==> src/rtl/alu_16b.sv <==
// alu_16b: registered 16-bit ALU for the execute stage.
// Optional: define ALU16B_OVERFLOW_EN to add the Overflow output.
module alu_16b #(
  parameter int WIDTH = 16
) (
  input  logic             CLK,
  input  logic             Reset,
  input  logic [WIDTH-1:0] ALUScrA,
  input  logic [WIDTH-1:0] ALUScrB,
  input  logic [2:0]       Op,
  output logic [WIDTH-1:0] O,
  output logic             Zero
`ifdef ALU16B_OVERFLOW_EN
  ,
  output logic             Overflow
`endif
);

  localparam int MSB = WIDTH - 1;

  logic [WIDTH-1:0] sum_d;
  logic [WIDTH-1:0] dif_d;
  logic [WIDTH-1:0] sh_d;
  logic [WIDTH-1:0] f_d;
  logic [3:0]       amt_d;
  logic             slt_d;

  logic [WIDTH-1:0] o_q;
  logic             zero_q;

  assign amt_d = ALUScrB[3:0];
  assign sum_d = ALUScrA + ALUScrB;
  assign dif_d = ALUScrA - ALUScrB;
  assign slt_d = $signed(ALUScrA) < $signed(ALUScrB);

  // Shift unit: B[6] picks direction, B[5] picks arithmetic right.
  always_comb begin
    sh_d = ALUScrA;
    if (!ALUScrB[6]) begin
      sh_d = ALUScrA << amt_d;
    end else if (ALUScrB[5]) begin
      sh_d = WIDTH'($signed(ALUScrA) >>> amt_d);
    end else begin
      sh_d = ALUScrA >> amt_d;
    end
  end

  // Result select; every opcode is defined.
  always_comb begin
    f_d = '0;
    unique case (Op)
      3'b000: f_d = ALUScrA & ALUScrB;
      3'b001: f_d = ALUScrA ^ ALUScrB;
      3'b010: f_d = ALUScrA | ALUScrB;
      3'b011: f_d = ~(ALUScrA | ALUScrB);
      3'b100: f_d = sum_d;
      3'b101: f_d = dif_d;
      3'b110: f_d = sh_d;
      3'b111: f_d = {{(WIDTH-1){1'b0}}, slt_d};
      default: f_d = '0;
    endcase
  end

  // Capture result and zero flag; reset forces a zero result.
  always_ff @(posedge CLK or posedge Reset) begin
    if (Reset) begin
      o_q    <= '0;
      zero_q <= 1'b1;
    end else begin
      o_q    <= f_d;
      zero_q <= (f_d == '0);
    end
  end

  assign O    = o_q;
  assign Zero = zero_q;

`ifdef ALU16B_OVERFLOW_EN
  logic ovf_d;
  logic ovf_q;

  // Signed overflow: operand signs vs result sign.
  always_comb begin
    ovf_d = 1'b0;
    if (Op == 3'b100) begin
      ovf_d = (ALUScrA[MSB] == ALUScrB[MSB]) &&
              (sum_d[MSB] != ALUScrA[MSB]);
    end else if (Op == 3'b101) begin
      ovf_d = (ALUScrA[MSB] != ALUScrB[MSB]) &&
              (dif_d[MSB] != ALUScrA[MSB]);
    end
  end

  // Overflow registered alongside O.
  always_ff @(posedge CLK or posedge Reset) begin
    if (Reset) begin
      ovf_q <= 1'b0;
    end else begin
      ovf_q <= ovf_d;
    end
  end

  assign Overflow = ovf_q;
`endif

endmodule

==> config.mk <==
export PLATFORM = asap7
export DESIGN_NAME = alu_16b
export DESIGN_NICKNAME = d
export VERILOG_FILES = /design/src/rtl/alu_16b.sv
export SDC_FILE = /design/constraint.sdc
export NUM_CORES = 1
export LEC_CHECK = 0
export ABC_AREA = 1
export BUFFER_PORTS_ARGS = -buffer_cell BUFx2_ASAP7_75t_R
export CAP_MARGIN = 20
export CORE_MARGIN = 2
export CORE_UTILIZATION = 63
export CORNER = WC
export DETAILED_ROUTE_END_ITERATION = 7
export GPL_TIMING_DRIVEN = 0
export HOLD_SLACK_MARGIN = 5.0
export PLACE_DENSITY = 0.83
export SETUP_SLACK_MARGIN = 40.0
export SYNTH_ARGS = -nofsm -noshare
export SYNTH_HDL_FRONTEND = slang
export SYNTH_SLANG_ARGS = --single-unit
export TNS_END_PERCENT = 50
==> constraint.sdc <==
# times in ps, capacitances in fF
create_clock -name CLK -period 620 [get_ports CLK]
set_input_delay 31 -clock CLK [delete_from_list [all_inputs] [get_ports CLK]]
set_output_delay 31 -clock CLK [all_outputs]
set_load 0.5 [all_outputs]
==> qor.log <==
INFO  floorplanning  die-height=16.0um
INFO  pwr            power_leakage=940nW
INFO  floorplanning  floorplan.core_area=139um^2
INFO  outcome        outcome=completed
INFO  worst_setup_path critical_path_required=664ps
INFO  clock_tree     cts_post_setup_buffers_inserted=0
INFO  run            max_cap_violations=0
INFO  worst_setup_path cp_slowest_cell=BUFx2_ASAP7_75t_R
INFO  sta            period_minus_slack=544ps
INFO  layout         synthToLayoutAreaGrowth=6.84%
INFO  clock_tree     tritoncts=done
INFO  min_path       hold_class=primary input to async pin
INFO  place          place_inst=1018
INFO  place          dp_hpwl=1960um
INFO  global_routing grt_first_pass_wirelength=3440um
INFO  global_routing grt_pass1_vias=6677
INFO  synthesis      synth.avg_cell_area=0.103um^2
INFO  synthesis      synth_largest_type_area_fraction=0.157
INFO  sta            fmax=1840MHz
INFO  sta            finalHoldViolCount=0
INFO  worst_setup_path data_arrival_at_the_endpoint_of_the_critical_path=588ps
INFO  worst_setup_path maximum_fanout_along_the_worst_path=10
INFO  route          routed_wire_length_per_instance=2.20um
INFO  clock_tree     numClockSinks=17
INFO  place          gp_congestion=0.656
INFO  worst_setup_path cells_traversed_along_the_worst_timing_path=BUFx2, INVx2, BUFx2, FAx1, INVx1, NOR2x1, OA21x2, OAI21x1, NAND2x1, AOI21x1, NAND3x1, NOR2x1, NAND3x1, NOR2x2
INFO  route          detail-route-antenna-nets=0
INFO  layout         sequential_cell_area=6.44um^2
INFO  route          remaining_drc_errors=0
INFO  layout         multi_input_comb_area=73.8um^2
INFO  pwr            total_power=0.189mW
INFO  global_routing overflow=0
INFO  sta            timing.final.crit_share=0.877
INFO  worst_setup_path path_delay_family=buffers and inverters
INFO  clock_tree     cts-buffers-inserted=3
INFO  clock_tree     path_clk_slew=29ps
INFO  global_routing pin_count_of_the_biggest_net_entering_global_routing=18
INFO  synthesis      synth_cell_types=38
INFO  layout         n_diodes=0
INFO  synthesis      syn_area=90.6um^2
INFO  worst_setup_path critical_path_class=primary input to flip-flop
INFO  clock_tree     hold_buffers=0
INFO  sta            maxSlewHeadroom=0.363
INFO  layout         share_of_final_layout_standard_cells_stronger_than_drive_strength_1=0.201
INFO  layout         final_net_count=976
INFO  sta            max_slew.worst_pin.slew=204ps
INFO  synthesis      netlist_instances=882
INFO  route          totalWireLength=2250um
INFO  route          detail_route.iter0.violations=149
INFO  worst_setup_path critical-path-max-stage-delay=86ps
INFO  synthesis      synth_sequential_area_ratio=0.0711
INFO  route          route.detailed.vias_per_inst=7.46
INFO  floorplanning  chipWidth=16.0um
INFO  floorplanning  floorplan.io_pins=54
INFO  pwr            peak_supply_drop=0.690mV
INFO  route          dr.pass1.iters=4
INFO  clock_tree     clock_tree.htree_level_count=1
INFO  floorplanning  fp-row-count=43
INFO  sta            fin_tns_setup=0ps
INFO  pwr            cellPowerDensity=1950nW/um^2
INFO  clock_tree     cts_root_buffer=BUFx4_ASAP7_75t_R
INFO  sta            drv_slew=0
INFO  route          vias=7623
INFO  synthesis      ys_warn_count=1
INFO  layout         final-instance-count-excl-fill=1022
INFO  place          placement.setup.worst_slack=3.12ps
INFO  sta            setup_viol_count_final=0
INFO  layout         final.fill_count=857
INFO  floorplanning  initial_util=0.654
INFO  worst_setup_path crit_buf_inv=4
INFO  sta            min_setup_slack_post_route=76.5ps
INFO  synthesis      post_synth_main_area_contributors=AOI21x1_ASAP7_75t_R, OAI21x1_ASAP7_75t_R, NAND2x1_ASAP7_75t_R
INFO  floorplanning  floorplan.die_area=256um^2
INFO  sta            rsz_0062_raised_after_global_routing=no
INFO  worst_setup_path cp-start-kind=primary input
INFO  clock_tree     cts.repair.resized=0
INFO  global_routing total_global_routing_track_utilization=0.103
INFO  sta            final.hold.worst_slack=6.55ps
INFO  clock_tree     cts-root-to-sink-buffers=2
INFO  synthesis      synth-seq-cells=17
INFO  synthesis      synth.largest_area_cell=AOI21x1_ASAP7_75t_R
INFO  place          buffer_ports.inserted=34
INFO  worst_setup_path end_kind=flip-flop
-- flip-flops by register name, indices dropped and copies added (netlist names) --
signal  flops
Zero        1
O          16
-- cells in the mapped netlist --
cell,n
AND2x2_ASAP7_75t_R,22
AND2x4_ASAP7_75t_R,1
AND3x1_ASAP7_75t_R,14
AO21x1_ASAP7_75t_R,34
AO221x1_ASAP7_75t_R,1
AO22x1_ASAP7_75t_R,4
AOI211x1_ASAP7_75t_R,6
AOI21x1_ASAP7_75t_R,122
AOI221x1_ASAP7_75t_R,2
AOI22x1_ASAP7_75t_R,2
BUFx12f_ASAP7_75t_R,1
BUFx2_ASAP7_75t_R,19
BUFx3_ASAP7_75t_R,9
BUFx4f_ASAP7_75t_R,4
BUFx6f_ASAP7_75t_R,10
DFFASRHQNx1_ASAP7_75t_R,17
FAx1_ASAP7_75t_R,2
INVx1_ASAP7_75t_R,120
INVx2_ASAP7_75t_R,10
INVx3_ASAP7_75t_R,1
INVx4_ASAP7_75t_R,1
MAJx2_ASAP7_75t_R,4
NAND2x1_ASAP7_75t_R,149
NAND2x2_ASAP7_75t_R,7
NAND3x1_ASAP7_75t_R,16
NAND3x2_ASAP7_75t_R,1
NOR2x1_ASAP7_75t_R,106
NOR2x2_ASAP7_75t_R,8
NOR3x1_ASAP7_75t_R,5
OA211x2_ASAP7_75t_R,3
OA21x2_ASAP7_75t_R,21
OAI21x1_ASAP7_75t_R,119
OAI22x1_ASAP7_75t_R,3
OR2x2_ASAP7_75t_R,4
OR3x1_ASAP7_75t_R,9
TIEHIx1_ASAP7_75t_R,1
XNOR2x2_ASAP7_75t_R,10
XOR2x2_ASAP7_75t_R,14
-- through the flow --
step                       util  cell area (um^2)
after floorplan               -              91.3
after global routing      0.699              96.8
after detailed placement  0.695              96.3
final                     0.699              96.8
after global placement    0.695              96.3
after CTS                 0.699              96.8
-- cell type report --
cell class / count / area share
multi-input combinational: 689 / 0.762
sequential: 17 / 0.0665
inverter: 132 / 0.0619
buffer: 43 / 0.0450
tap: 86 / 0.0259
timing repair buffer: 34 / 0.0256
tie: 17 / 0.00768
clock buffer: 4 / 0.00527
-- routing by layer --
metal  global-route usage  wire, um
M3                  0.214      1110
M4                 0.0199       303
M5                 0.0112        32
M7                      0         0
M2                  0.246       805
M6                      0         0
-- final timing paths --
kind                        startpoint   end  slack, ps  cells past startpoint
setup / recovery            ALUScrB[1]  Zero         76                     14
hold / removal                   Reset  O[8]          7                      2
max in group asynchronous        Reset  Zero        523                      2
min in group CLK           ALUScrB[15]  O[0]         43                      4
-- power by group --
part,internal [mW],switching (mW)
logic,0.0506,0.0918
registers,0.0251,0.000952
clock network,0.0121,0.00742
total,0.0878,0.100
-- cells by family (layout without fill, tap and decap cells) --
kind of cell	after synthesis	count (layout)	share of synthesized area
xor+xnor	24	24	0.0425
flops	17	17	0.0711
simple gates	342	342	0.359
compound gates	317	317	0.402
other cells	1	17	0.000483
buf+inv	175	213	0.114
fa+ha+maj	6	6	0.0103
-- layout by cell type (no fill, tap or decap), types with 14 or more instances in the layout --
master and count:
DFFASRHQNx1_ASAP7_75t_R 17, AOI21x1_ASAP7_75t_R 122, TIEHIx1_ASAP7_75t_R 17, NAND3x1_ASAP7_75t_R 16, AND2x2_ASAP7_75t_R 22, OA21x2_ASAP7_75t_R 21, INVx1_ASAP7_75t_R 120, NOR2x1_ASAP7_75t_R 106
NAND2x1_ASAP7_75t_R 149, OAI21x1_ASAP7_75t_R 119, XOR2x2_ASAP7_75t_R 14, AO21x1_ASAP7_75t_R 34, AND3x1_ASAP7_75t_R 14, BUFx2_ASAP7_75t_R 53
Power figures use the tool's default switching activity.
